--- src/rtl/clk_div_ctrl.sv ---
// Runtime-programmable clock-enable divider: emits a divided waveform plus a
// period-start tick, and changes ratio or stops only on period boundaries.
module clk_div_ctrl #(
  parameter int CNT_W   = 8,
  parameter int DIV_RST = 4
) (
  input  logic             clk,
  input  logic             rst,
  input  logic             en,
  input  logic             cfg_valid,
  input  logic [CNT_W-1:0] cfg_div,
  output logic             cfg_ready,
  output logic             cfg_err,
  output logic             div_clk,
  output logic             tick,
  output logic             busy,
  output logic [CNT_W-1:0] cur_div
);

  typedef enum logic [1:0] {IDLE, RUN, STOPPING} state_t;

  state_t           state_q, state_d;
  logic [CNT_W-1:0] cnt_q, cnt_d;
  logic [CNT_W-1:0] cur_div_q, cur_div_d;
  logic [CNT_W-1:0] pend_div_q, pend_div_d;
  logic             pending_q, pending_d;
  logic             div_clk_q, div_clk_d;
  logic             tick_q, tick_d;
  logic             err_q, err_d;

  logic             wrap;
  logic             apply;
  logic [CNT_W-1:0] cnt_inc;
  logic [CNT_W:0]   half;

  assign wrap    = (cnt_q == cur_div_q - CNT_W'(1));
  assign cnt_inc = cnt_q + CNT_W'(1);
  // Extra bit keeps (N+1)>>1 correct at the top of the ratio range.
  assign half    = ({1'b0, cur_div_q} + (CNT_W+1)'(1)) >> 1;

  always_comb begin
    state_d    = state_q;
    cnt_d      = cnt_q;
    cur_div_d  = cur_div_q;
    pend_div_d = pend_div_q;
    pending_d  = pending_q;
    div_clk_d  = div_clk_q;
    tick_d     = 1'b0;
    err_d      = 1'b0;
    apply      = 1'b0;

    if (cfg_valid && !pending_q) begin
      if (cfg_div < CNT_W'(2)) begin
        err_d = 1'b1;
      end else begin
        pend_div_d = cfg_div;
        pending_d  = 1'b1;
      end
    end

    case (state_q)
      IDLE: begin
        cnt_d     = '0;
        div_clk_d = 1'b0;
        apply     = pending_q;
        if (en) begin
          state_d   = RUN;
          tick_d    = 1'b1;
          div_clk_d = 1'b1;
        end
      end
      RUN, STOPPING: begin
        if (state_q == RUN && !en)      state_d = STOPPING;
        if (state_q == STOPPING && en)  state_d = RUN;
        if (wrap) begin
          cnt_d = '0;
          apply = pending_q;
          if (state_q == STOPPING && !en) begin
            state_d   = IDLE;
            div_clk_d = 1'b0;
          end else begin
            tick_d    = 1'b1;
            div_clk_d = 1'b1;
          end
        end else begin
          cnt_d     = cnt_inc;
          div_clk_d = ({1'b0, cnt_inc} < half);
        end
      end
      default: state_d = IDLE;
    endcase

    // Accept and apply never coincide: acceptance requires nothing pending.
    if (apply) begin
      cur_div_d = pend_div_q;
      pending_d = 1'b0;
    end
  end

  always_ff @(posedge clk) begin
    if (rst) begin
      state_q    <= IDLE;
      cnt_q      <= '0;
      cur_div_q  <= CNT_W'(DIV_RST);
      pend_div_q <= '0;
      pending_q  <= 1'b0;
      div_clk_q  <= 1'b0;
      tick_q     <= 1'b0;
      err_q      <= 1'b0;
    end else begin
      state_q    <= state_d;
      cnt_q      <= cnt_d;
      cur_div_q  <= cur_div_d;
      pend_div_q <= pend_div_d;
      pending_q  <= pending_d;
      div_clk_q  <= div_clk_d;
      tick_q     <= tick_d;
      err_q      <= err_d;
    end
  end

  assign cfg_ready = !pending_q;
  assign cfg_err   = err_q;
  assign div_clk   = div_clk_q;
  assign tick      = tick_q;
  assign busy      = (state_q != IDLE);
  assign cur_div   = cur_div_q;

endmodule

--- config.mk ---
export PLATFORM = asap7
export DESIGN_NAME = clk_div_ctrl
export DESIGN_NICKNAME = d
export VERILOG_FILES = /design/src/rtl/clk_div_ctrl.sv
export SDC_FILE = /design/constraint.sdc
export NUM_CORES = 1
export LEC_CHECK = 0
export BUFFER_PORTS_ARGS = -buffer_cell BUFx3_ASAP7_75t_R
export CORE_ASPECT_RATIO = 1.5
export CORE_MARGIN = 0.5
export CORE_UTILIZATION = 25
export CORNER = BC
export DETAILED_ROUTE_END_ITERATION = 16
export PLACE_DENSITY = 0.42
export SKIP_LAST_GASP = 1
export SLEW_MARGIN = 40
export SYNTH_ARGS = -nofsm -noshare
export SYNTH_HDL_FRONTEND = slang
export SYNTH_SLANG_ARGS = --single-unit
--- constraint.sdc ---
# times in ps, capacitances in fF
create_clock -name clk -period 540 [get_ports clk]
set_clock_uncertainty 15 [all_clocks]
set_input_delay 27 -clock clk [delete_from_list [all_inputs] [get_ports clk]]
set_output_delay 27 -clock clk [all_outputs]
set_load 5 [all_outputs]
# Word level (Yosys, flattened, before mapping)
# Index checks and enable logic that the tools add are counted.
[op_classes] addsub=3 order_cmp=2 n_eq_ne=4 muxes=17 bitwise_logic=2 n_reduce_logical=13
[op_table] cell="8-bit case mux with 2 select lines" count=1
[op_table] cell="2-bit two-way mux" count=5
[op_table] cell="8-bit by 1-bit adder with 9-bit output (second input constant)" count=1
[op_table] cell="8-bit by 1-bit adder with 8-bit output (second input constant)" count=1
[op_table] cell="8-bit == test" count=1
[op_table] cell="8-bit by 2-bit less-than comparator with 1-bit output (second input constant)" count=1
[op_table] cell="8-bit less-than comparator" count=1
[op_table] cell="8-bit two-way mux" count=1
[op_table] cell="8-bit by 1-bit subtractor with 8-bit output (second input constant)" count=1
[op_table] cell="1-bit two-way mux" count=6
[op_table] cell="1-bit case mux with 2 select lines" count=3
[op_table] cell="2-bit OR reduction" count=3
[op_table] cell="1-bit logical AND" count=4
[op_table] cell="2-bit case mux with 2 select lines" count=1
[op_table] cell="2-bit nonzero test" count=2
[op_table] cell="2-bit by 1-bit == test with 1-bit output (second input constant)" count=1
[op_table] cell="2-bit == test (second input constant)" count=1
[op_table] cell="1-bit logical NOT" count=2
[op_table] cell="2-bit logical NOT" count=1
[op_table] cell="2-bit != test (second input constant)" count=1
[op_table] cell="1-bit inverter" count=2
[op_table] cell="2-bit AND reduction" count=1
[word_totals] reg_bits=30 input_bits=12 output_inout_bits=13 elab_cells=49

# Longest topological paths before layout
# Gate-level depths: netlist of run 1.
[depth] word_depth=7 depth_mapped=9 mapped_depth_nobuf=7

# Worst setup path before layout of run 1
# No wires, ideal clock.
[synth_timing] path_type="flip-flop to flip-flop" start="reg cur_div_q[1] (netlist: cur_div[1])" end="reg div_clk_q (netlist: div_clk)" setup_ps=15.1 arrival_time_ps=226.4 required_ps=509.9 slack_ps=283.6 stages_incl_launch_ff=10 n_path_buf=2 synth_period_minus_slack_ps=256.4 cell_sequence="DFFHQNx1 > BUFx6f > OR5x1 > BUFx6f > OR3x1 > OA21x2 > OA211x2 > OA211x2 > AOI221x1 > OA21x2"
[synth_between] elab_chain_len=4 word_cells_on_any_way=6 cone_classes="2 x add/sub; 1 x order compare; 1 x eq/ne; 2 x mux"
[synth_lines] item="start: declaration" line_no="24" source="logic [CNT_W-1:0] cur_div_q, cur_div_d;"
[synth_lines] item="start signal: assignment" line_no="104" source="cur_div_q <= CNT_W'(DIV_RST);"
[synth_lines] item="start signal: assignment" line_no="113" source="cur_div_q <= cur_div_d;"
[synth_lines] item="8-bit by 1-bit adder with 9-bit output or 8-bit by 1-bit subtractor with 8-bit output (tied branches)" line_no="39, 36"
[synth_lines] item="8-bit less-than comparator or 8-bit == test (tied branches)" line_no="87, 36"
[synth_lines] item="1-bit two-way mux *" line_no="75" source="if (wrap) begin"
[synth_lines] item="1-bit case mux with 2 select lines *" line_no="61" source="case (state_q)"
[synth_lines] item="end signal: assignment" line_no="116" source="div_clk_q <= div_clk_d;"
[synth_lines] item="end: declaration" line_no="27" source="logic div_clk_q, div_clk_d;"
# Every way passes the cells marked *; elsewhere a longest branch is shown, timed or not.
# A chain may end at the register's enable or synchronous reset.

# Worst setup path after layout of run 1
[layout_timing] start="reg cnt_q[1]" end="reg div_clk_q (netlist: div_clk)"
[layout_between] elab_chain_len=4 word_cells_on_any_way=5 cone_classes="1 x add/sub; 1 x order compare; 1 x eq/ne; 2 x mux"
[layout_lines] item="start: declaration" line_no="23" source="logic [CNT_W-1:0] cnt_q, cnt_d;"
[layout_lines] item="start signal: assignment" line_no="112" source="cnt_q <= cnt_d;"
[layout_lines] item="8-bit by 1-bit adder with 8-bit output" line_no="37" source="assign cnt_inc = cnt_q + CNT_W'(1);"
[layout_lines] item="8-bit less-than comparator" line_no="87" source="div_clk_d = ({1'b0, cnt_inc} < half);"
[layout_lines] item="1-bit two-way mux *" line_no="75"
[layout_lines] item="1-bit case mux with 2 select lines *" line_no="61"
# Marked as above.

==> results.tsv, run 1 <==
stage	metric	value	unit
drt	Vias per Instance	6.11	
cts	clock buffer count from CTS	5	
sta	Final min period	284	ps
floorplan	starting density of the core	25.5	%
run	Max Cap Violations	0	
final_layout	fin nets	288	
grt	Total GRT Usage	6.15	%
cts	latest clock arrival within the worst-skew pair	41	ps
worst_hold_path	Min-Delay Path Class	in -> reg	
final_layout	Final Util	30.7	%
floorplan	row cnt	49	
place	Port Buffer Count	24	
synthesis	syn avg cell area	0.124	µm²
sta	setup tns final	0	ps
cts	Clock Tree Buf Depth	2	
synthesis	ys async rst share	0	%
cts	htree depth	2	
synthesis	#FFs+latches synth	30	
grt	vias in the first global route	2230	
sta	Fin. Hold Viols	0	
drt	total wire length	682	µm
floorplan	Top Ports	25	
critical_path	crit start category	register	
critical_path	nature of the critical path endpoint	register	
final_layout	share of cells above drive strength 1	40.8	%
synthesis	post-synthesis cell count	240	
sta	relative slew slack	64.0	%
drt	DRT Pass-1 Iters	5	
grt	first-pass GRT wire length	1090	µm
place	GP Congestion	0.523	
critical_path	type of the worst setup path	reg -> reg	
cts	Worst-path clk slew	17	ps
synthesis	Top FF cell, synth	DFFHQNx1	
power	Clk pwr share	38.1	%
final_layout	Post-Layout Cell Count	375	
critical_path	crit path max-delay cell type	OR5x1	
synthesis	Synth cell types	34	
final_layout	diode count	0	
sta	Tcrit/Tclk final	52.6	%
critical_path	CP arrival	303	ps
cts	post_cts resized	0	
synthesis	syn nets	252	
drt	Post-DRT Antenna Nets	0	
place	dpl cells	346	
critical_path	CP peak stage delay	63	ps
critical_path	critical path required time	559	ps
drt	number of remaining DRC errors	0	
floorplan	core area	117	µm²
synthesis	synth warn	1	
final_layout	Seq. cell area	8.75	µm²
sta	final setup margin	256	ps
cts	CTS tree	built	
power	Net Sw Frac	27.5	%
place	dpl ws	254	ps
power	VDD IR max	0.00216	V
power	Int Power	184	µW
sta	unrepaired setup endpoints after global routing	false	
sta	Fmax	3520	MHz
sta	Slew Limit Fails	0	
sta	setup violators final	0	
place	dpl hpwl	508	µm
critical_path	critical-path maximum fanout	10	
cts	CTS root buf	BUFx4	
power	switching power	69.8	µW
synthesis	fraction of the yosys area taken by sequential cells	29.3	%
sta	worst-margin pin slew	115	ps
critical_path	crit-path cells	OR5x1 > XNOR2x1 > OR3x1 > OA211x2 > OA211x2 > AOI221x1 > OA21x2	
power	combinational fraction of design power	22.5	%
critical_path	number of buffers and inverters on the critical path	0	
drt	vias	2293	
critical_path	kind of cell adding the most delay to the critical path	simple AND/OR/NAND/NOR gates	
grt	largest net degree at the start of global routing	24	
final_layout	total of fill cells in the finished design	558	
synthesis	Mapped Area	29.8	µm²
grt	GRT overflow	0	
drt	routed length per instance	1.82	µm
floorplan	Die W	9.92	µm
final_layout	Syn-to-layout area delta	20.6	%
power	pwr dens	7050	nW/µm²
floorplan	Die Y	14.4	µm
power	Lkg Pwr	22.6	nW
power	Seq pwr share	39.4	%
outcome	status	completed	
drt	drt initial violations	51	
cts	Clock Sinks	30	
floorplan	die area	143	µm²
critical_path	cell mode on critical path	OA211x2	
final_layout	multi-input logic area	18.4	µm²
cells in the mapped netlist (4+ instances only):
| cell | instances | share of area (%) |
|---|---|---|
| NOR2x1 | 12 | 3.5 |
| AND2x2 | 9 | 2.6 |
| BUFx6f | 5 | 2.4 |
| NAND2x1 | 22 | 6.5 |
| XOR2x2 | 5 | 2.7 |
| DFFHQNx1 | 30 | 29 |
| AOI21x1 | 7 | 2.7 |
| BUFx2 | 6 | 1.5 |
| OR4x1 | 8 | 2.7 |
| AND3x1 | 5 | 1.5 |
| AO21x1 | 11 | 3.2 |
| OAI21x1 | 6 | 2.3 |
| AO32x1 | 4 | 1.6 |
| INVx1 | 22 | 3.2 |
| OR3x1 | 16 | 4.7 |
| OA21x2 | 9 | 3.1 |
| AO221x1 | 5 | 2.4 |
| OA211x2 | 20 | 7.8 |
| XNOR2x2 | 6 | 3.2 |
| OR2x2 | 8 | 2.3 |
layout by cell type, fill, tap and decap left out, types with 3 or more instances in the layout:
cell / Yosys / layout
OAI21x1: 6 / 6
NOR2x1: 12 / 12
OA211x2: 20 / 20
OR3x1: 16 / 16
AND3x1: 5 / 5
BUFx2: 6 / 21
XNOR2x2: 6 / 6
BUFx4: 1 / 5
OR4x1: 8 / 8
AO21x1: 11 / 11
NAND2x1: 22 / 22
AND2x2: 9 / 9
XOR2x2: 5 / 5
NAND3x1: 3 / 3
AO32x1: 4 / 4
OA21x2: 9 / 9
AOI21x1: 7 / 7
DFFHQNx1: 30 / 30
OR2x2: 8 / 8
BUFx3: 3 / 24
INVx1: 22 / 22
AO221x1: 5 / 5
timing repair:
action	4_1_cts	5_1_grt
hold endpoints to repair	17	5
setup buffers	0	0
hold buffers	16	5
through the flow:
step / instance area (µm²) / hold WS, ps / total power, mW
2_1_floorplan: 29.8 / 11.5 / 0.147
3_3_place_gp: 33.1 / 25.4 / 0.157
3_5_place_dp: 33.1 / 25.4 / 0.157
4_1_cts: 35.6 / 0.217 / 0.255
5_1_grt: 36.0 / 0.331 / 0.261
6_report: 36.0 / 2.07 / 0.254
worst min-delay path, stage by stage:
cell	delay, ps
BUFx2	11
BUFx3	12
OA211x2	21
power groups by stage:
stage | registers, mW | logic (mW) | clock network, mW
6_report | 0.0999 | 0.0571 | 0.0968
5_1_grt | 0.101 | 0.0600 | 0.101
4_1_cts | 0.100 | 0.0568 | 0.0982
3_5_place_dp | 0.103 | 0.0540 | 0
3_3_place_gp | 0.103 | 0.0542 | 0
2_1_floorplan | 0.0989 | 0.0485 | 0
area by class of cell:
class	instances	share of cell area, %
Sequential cell	30	24.3
Multi-Input combinational cell	171	51.2
Tap cell	98	7.94
Clock buffer	8	3.61
Inverter	23	2.84
Timing Repair Buffer	45	10.1
logic make-up (layout without fill, tap and decap cells):
group | Yosys count | in the layout | share of synthesized area (%)
simple gates | 88 | 88 | 27.3
compound gates | 70 | 70 | 27.3
buf+inv | 39 | 76 | 8.94
flops | 30 | 30 | 29.3
xor+xnor | 13 | 13 | 7.09
metal layers:
| metal | vias up | routed length [µm] | GRT usage, % |
|---|---|---|---|
| M2 | 1302 | 231 | 10.6 |
| M1 | 918 | - | - |
| M5 | 2 | 14 | 1.98 |
| M4 | 15 | 19 | 1.14 |
| M3 | 56 | 416 | 15.3 |
| M6 | 0 | 0 | 0 |
| M7 | - | 0 | 0 |
path summary, 6_finish.rpt:
path	start	to	slack [ps]	cells after the start
worst max-delay path	cnt_q[1]	div_clk	256	7
worst min-delay path	cfg_div[7]	pend_div_q[7]	2	3
worst max register to register	cnt_q[1]	div_clk	256	7
worst min register to register	pend_div_q[2]	cur_div[2]	35	2
flip-flops by register name (all words and copies together), names as in the netlist:
name,flops
pending_q,1
cnt_q,8
cur_div,8
state_q,2
pend_div_q,8
div_clk,1
cfg_err,1
tick,1
(Power assumes the default switching activity.)
==> inputs of run 2 (changes only) <==
==> constraint.sdc (replaced) <==
# times in ps, capacitances in fF
create_clock -name clk -period 290 [get_ports clk]
set_clock_uncertainty 15 [all_clocks]
set_input_delay 14.5 -clock clk [delete_from_list [all_inputs] [get_ports clk]]
set_output_delay 14.5 -clock clk [all_outputs]
set_load 5 [all_outputs]
==> run 2 against run 1 <==
Flip-flop and latch count unchanged; clock-buffer cell count unchanged; global-route usage rose by 0.077 points; via count rose by 1.3%; power grew 71%; clock power up 39%; sequential share of layout area shrank 0.92 points; maximum frequency grew 8.9%; cell area up 3.9%; wire length rose by 0.44%; die area did not move.
==> results.tsv, run 2 (synthesis gave the netlist of run 1 again) <==
stage	metric	value	unit	change
critical_path	FF-to-FF End	div_clk		
worst_hold_path	Min-Delay Path Class	in -> reg		
cts	htree depth	2		unchanged
run	Max Cap Violations	0		unchanged
cts	CTS tree	built		
drt	vias	2322		+1.3%
critical_path	critical path required time	309	ps	-250 ps
sta	relative slew slack	64.2	%	+0.19 points
grt	vias in the first global route	2309		+3.5%
power	switching power	128	µW	+83%
place	GP Congestion	0.524		+0.31%
worst_hold_path	hold wc startpoint	cfg_div[6]		
final_layout	diode count	0		unchanged
drt	routed length per instance	1.73	µm	-5.1%
drt	DRT Pass-1 Iters	3		-2
final_layout	most common cell after layout, fill and taps aside	BUFx3		
cts	Clock Tree Buf Depth	2		unchanged
power	pwr dens	11600	nW/µm²	+65%
drt	Vias per Instance	5.85		-4.3%
cts	Worst-path clk slew	16	ps	about the same
final_layout	Syn-to-layout area delta	25.3	%	
outcome	status	completed		
final_layout	fin nets	310		+7.6%
place	dpl ws	24.7	ps	-229 ps
floorplan	starting density of the core	25.5	%	unchanged
grt	largest net degree at the start of global routing	24		unchanged
floorplan	Top Ports	25		unchanged
drt	total wire length	685	µm	+0.44%
grt	Total GRT Usage	6.22	%	+0.077 points
sta	final setup margin	29.0	ps	-227 ps
worst_hold_path	hold path depth	4		+1
grt	first-pass GRT wire length	1100	µm	+0.92%
critical_path	r2r setup slk	29	ps	-227 ps
drt	drt initial violations	52		+2.0%
power	Clk pwr share	31.1	%	-7.0 points
critical_path	critical-path maximum fanout	10		unchanged
drt	number of remaining DRC errors	0		unchanged
critical_path	CP arrival	280	ps	-23 ps
cts	CTS root buf	BUFx4		
sta	Fmax	3830	MHz	+8.9%
power	VDD IR max	0.00275	V	+27%
critical_path	worst r2r path cells	7		unchanged
sta	Fin. Hold Viols	0		unchanged
sta	setup violators final	0		unchanged
floorplan	Die W	9.92	µm	unchanged
cts	Clock Sinks	30		unchanged
cts	latest clock arrival within the worst-skew pair	41	ps	about the same
power	Net Sw Frac	29.4	%	+1.9 points
sta	Tcrit/Tclk final	90.0	%	+37 points
grt	GRT overflow	0		unchanged
sta	Final min period	261	ps	-23.2 ps
critical_path	type of the worst setup path	reg -> reg		
power	combinational fraction of design power	27.3	%	+4.8 points
place	dpl hpwl	524	µm	+3.1%
floorplan	die area	143	µm²	unchanged
sta	worst-margin pin slew	114	ps	-0.614 ps
cts	clock buffer count from CTS	5		unchanged
worst_hold_path	Hold Path End	pend_div_q[6]		
critical_path	Worst R2R Start	cnt_q[4]		
final_layout	total of fill cells in the finished design	598		+7.2%
sta	unrepaired setup endpoints after global routing	false		
sta	setup tns final	0	ps	unchanged
final_layout	commonest non-fill, non-tap cells in the layout	BUFx3 (36), BUFx2 (32), DFFHQNx1 (30)		
critical_path	nature of the critical path endpoint	register		
floorplan	core area	117	µm²	unchanged
drt	Post-DRT Antenna Nets	0		unchanged
final_layout	share of cells above drive strength 1	45.2	%	+4.4 points
sta	Slew Limit Fails	0		unchanged
power	Int Power	306	µW	+67%
floorplan	row cnt	49		unchanged
critical_path	crit start category	register		
critical_path	crit path launch	cnt_q[4]		
place	Port Buffer Count	24		unchanged
power	Seq pwr share	41.6	%	+2.2 points
floorplan	Die Y	14.4	µm	unchanged
power	Lkg Pwr	24.2	nW	+7.2%
==> run 2: cell types whose count changed in the layout (fill, tap and decap cells not counted) <==
| cell | before | now |
|---|---|---|
| BUFx2 | 21 | 32 |
| BUFx24 | 1 | 0 |
| BUFx3 | 24 | 36 |
==> run 2: what timing repair did <==
action	4_1_cts	5_1_grt
resized for setup	0	0
setup buffers	0	0
hold buffers	27	4
endpoints found under the hold margin	18	4
==> run 2: critical path, cell delays in order (launching register included) <==
cell	delay, ps
DFFHQNx1	39
OR5x1	60
XNOR2x1	30
OR3x1	23
OA211x2	27
OA211x2	29
AOI221x1	12
OA21x2	17
==> run 2: power groups by stage <==
stage               logic [mW]  clock network (mW)  registers [mW]
floorplan               0.0904                   0           0.184
finish                   0.118               0.135           0.181
detailed placement       0.110                   0           0.186
global route             0.124               0.141           0.182
CTS                      0.118               0.137           0.181
global placement         0.111                   0           0.186
==> run 2: cell type report <==
cell class / count / area (µm²) / share of cell area [%]
clock buffers: 8 / 0.933 / 2.50
well taps: 98 / 2.86 / 7.64
multi-input cells: 171 / 18.4 / 49.3
repair buffers: 67 / 5.41 / 14.5
flip-flops and latches: 30 / 8.75 / 23.4
inverters: 23 / 1.02 / 2.73
==> run 2: layer usage <==
layer / wire (µm) / track usage [%] / up-vias / share of wire (%)
M7: 0 / 0 / - / 0
M6: 0 / 0 / 0 / 0
M5: 16 / 2.15 / 0 / 2.3
M4: 26 / 1.34 / 15 / 3.8
M3: 416 / 15.4 / 68 / 61
M2: 226 / 10.6 / 1277 / 33
M1: - / - / 962 / -
==> run 2: through the flow <==
step                area [µm²]  power [mW]  hold WS [ps]  cells  utilization, %
floorplan                 29.8       0.275         -1.04    240               -
global placement          34.2       0.297          13.2    358            29.2
detailed placement        34.2       0.296          13.5    358            29.2
CTS                       37.1       0.436        0.0686    393            31.7
global route              37.4       0.447         0.369    397            31.9
finish                    37.4       0.434          1.56    397            31.9
==> run 2: how the worst max path moves through the flow <==
stage	slack [ps]	end	cells after the start
final	29	div_clk	7
after global routing	18	div_clk	7
after CTS	29	div_clk	7
after detailed placement	25	div_clk	7
after global placement	26	div_clk	7
after floorplan	34	div_clk	9
==> inputs of run 3 (changes only) <==
--- a/config.mk
+++ b/config.mk
@@ -10,6 +10,7 @@
 export CORE_MARGIN = 0.5
 export CORE_UTILIZATION = 25
 export CORNER = BC
+export CTS_BUF_LIST = BUFx4_ASAP7_75t_R BUFx8_ASAP7_75t_R
 export DETAILED_ROUTE_END_ITERATION = 16
 export PLACE_DENSITY = 0.42
 export SKIP_LAST_GASP = 1
==> run 3 against run 2 <==
Via count decreased by 0.65%; cell count unchanged; wire length decreased by 0.15%; register-to-register slack about the same; clock power decreased by 9%; critical path depth unchanged; sequential power about the same; worst hold slack improved by 0.17 ps; combinational power about the same; setup slack got worse by 0.089 ps; largest power group unchanged; highest routed layer unchanged.
==> results.tsv, run 3 (synthesis gave the netlist of run 1 again) <==
stage	metric	value	unit	change
outcome	status	completed		
critical_path	crit-path cells	OR5x1 > XNOR2x1 > OR3x1 > OA211x2 > OA211x2 > AOI221x1 > OA21x2		
sta	Final min period	261	ps	+0.0892 ps
sta	Slew Limit Fails	0		unchanged
worst_hold_path	Min-Delay Path Class	in -> reg		
run	Max Cap Violations	0		unchanged
critical_path	crit path max-delay cell type	OR5x1		
final_layout	fin nets	310		unchanged
critical_path	cell mode on critical path	OA211x2		
drt	vias	2307		-0.65%
final_layout	diode count	0		unchanged
grt	Total GRT Usage	6.22	%	about the same
worst_hold_path	hold path depth	4		unchanged
final_layout	Syn-to-layout area delta	25.0	%	
cts	latest clock arrival within the worst-skew pair	41	ps	about the same
sta	Fin. Hold Viols	0		unchanged
sta	Fmax	3830	MHz	about the same
critical_path	worst r2r path cells	7		unchanged
drt	number of remaining DRC errors	0		unchanged
drt	Max Used Layer	M5		
final_layout	share of cells above drive strength 1	45.2	%	unchanged
grt	first-pass GRT wire length	1100	µm	unchanged
final_layout	commonest non-fill, non-tap cells in the layout	BUFx3 (36), BUFx2 (31), DFFHQNx1 (30)		
critical_path	nature of the critical path endpoint	register		
power	pwr dens	11300	nW/µm²	-2.5%
floorplan	Die W	9.92	µm	unchanged
floorplan	core area	117	µm²	unchanged
cts	CTS tree	built		
place	dpl hpwl	524	µm	unchanged
place	Port Buffer Count	24		unchanged
worst_hold_path	hold wc startpoint	cfg_div[6]		
drt	Vias per Instance	5.81		-0.65%
critical_path	crit start category	register		
cts	clock buffer count from CTS	5		unchanged
grt	largest net degree at the start of global routing	24		unchanged
drt	DRT Pass-1 Iters	3		unchanged
floorplan	die area	143	µm²	unchanged
floorplan	starting density of the core	25.5	%	unchanged
critical_path	CP arrival	280	ps	about the same
floorplan	row cnt	49		unchanged
drt	M2 wire length	223	µm	-1.3%
cts	Post-CTS Setup Bufs	0		unchanged
final_layout	most common cell after layout, fill and taps aside	BUFx3		
critical_path	type of the worst setup path	reg -> reg		
sta	relative slew slack	64.3	%	about the same
cts	Post-CTS Hold Buffers	27		unchanged
cts	Clock Sinks	30		unchanged
floorplan	Top Ports	25		unchanged
drt	total wire length	684	µm	-0.15%
grt	vias in the first global route	2308		-0.043%
cts	Clock Tree Buf Depth	2		unchanged
floorplan	Die Y	14.4	µm	unchanged
drt	DR WL M3	417	µm	+0.24%
power	total chip power	422	µW	-2.8%
critical_path	critical path required time	309	ps	about the same
cts	Worst-path clk slew	15	ps	about the same
critical_path	Worst R2R Start	cnt_q[4]		
cts	CTS root buf	BUFx4		
critical_path	r2r setup slk	29	ps	about the same
drt	drt initial violations	36		-31%
worst_hold_path	Hold Path End	pend_div_q[6]		
drt	DR WL M4	27	µm	+3.8%
critical_path	CP peak stage delay	60	ps	about the same
power	Lkg Pwr	24.1	nW	-0.40%
grt	GRT overflow	0		unchanged
cts	post_cts resized	0		unchanged
sta	unrepaired setup endpoints after global routing	false		
sta	worst-margin pin slew	114	ps	-0.176 ps
drt	routed length per instance	1.72	µm	-0.15%
cts	htree depth	2		unchanged
sta	setup violators final	0		unchanged
critical_path	critical-path maximum fanout	10		unchanged
power	VDD IR max	0.00227	V	-17%
critical_path	FF-to-FF End	div_clk		
sta	setup tns final	0	ps	unchanged
place	GP Congestion	0.524		unchanged
sta	Tcrit/Tclk final	90.0	%	about the same
drt	Post-DRT Antenna Nets	0		unchanged
-- run 3: worst max path at each step --
stage | from | to | slack, ps
2_1_floorplan | cur_div[1] | div_clk | 34
3_3_place_gp | cnt_q[4] | div_clk | 26
3_5_place_dp | cnt_q[4] | div_clk | 25
4_1_cts | cnt_q[4] | div_clk | 28
5_1_grt | cnt_q[4] | div_clk | 18
6_report | cnt_q[4] | div_clk | 29
-- run 3: critical path, delay by kind of cell (launching register included) --
family	cells	cell delay, ps
AOI/OAI and AO/OA	4	84
xor gates and xnor gates	1	30
DFF	1	39
and+or+nand+nor	2	82
-- run 3: through the flow --
| stage | hold WS (ps) | setup WS [ps] | instance area (µm²) | util (%) | std cells |
|---|---|---|---|---|---|
| 2_1_floorplan | -1.04 | 33.6 | 29.8 | - | 240 |
| 6_report | 1.73 | 28.9 | 37.3 | 31.8 | 397 |
| 3_5_place_dp | 13.5 | 24.7 | 34.2 | 29.2 | 358 |
| 4_1_cts | 0.0545 | 28.4 | 37.0 | 31.6 | 393 |
| 3_3_place_gp | 13.2 | 26.3 | 34.2 | 29.2 | 358 |
| 5_1_grt | 0.353 | 17.7 | 37.3 | 31.8 | 397 |
-- run 3: final cells by class --
cell class	count	area [µm²]
Clock buffer	7	0.787
Clock inverter	1	0.0583
Fill cell	599	79.9
Inverter	23	1.02
Multi-Input combinational cell	171	18.4
Sequential cell	30	8.75
Tap cell	98	2.86
Timing Repair Buffer	67	5.41
-- run 3: power breakdown --
| part | total [mW] | internal [mW] | switching (mW) | leakage, nW |
|---|---|---|---|---|
| Sequential | 0.181 | 0.170 | 0.0109 | 4.84 |
| Combinational | 0.118 | 0.0597 | 0.0587 | 18.6 |
| Clock | 0.123 | 0.0658 | 0.0574 | 0.641 |
-- run 3: per-layer routing --
metal,vias up,global-route usage (%)
M3,71,15.4
M6,0,0
M4,15,1.34
M2,1259,10.6
M7,-,0
M5,0,2.15
M1,962,-
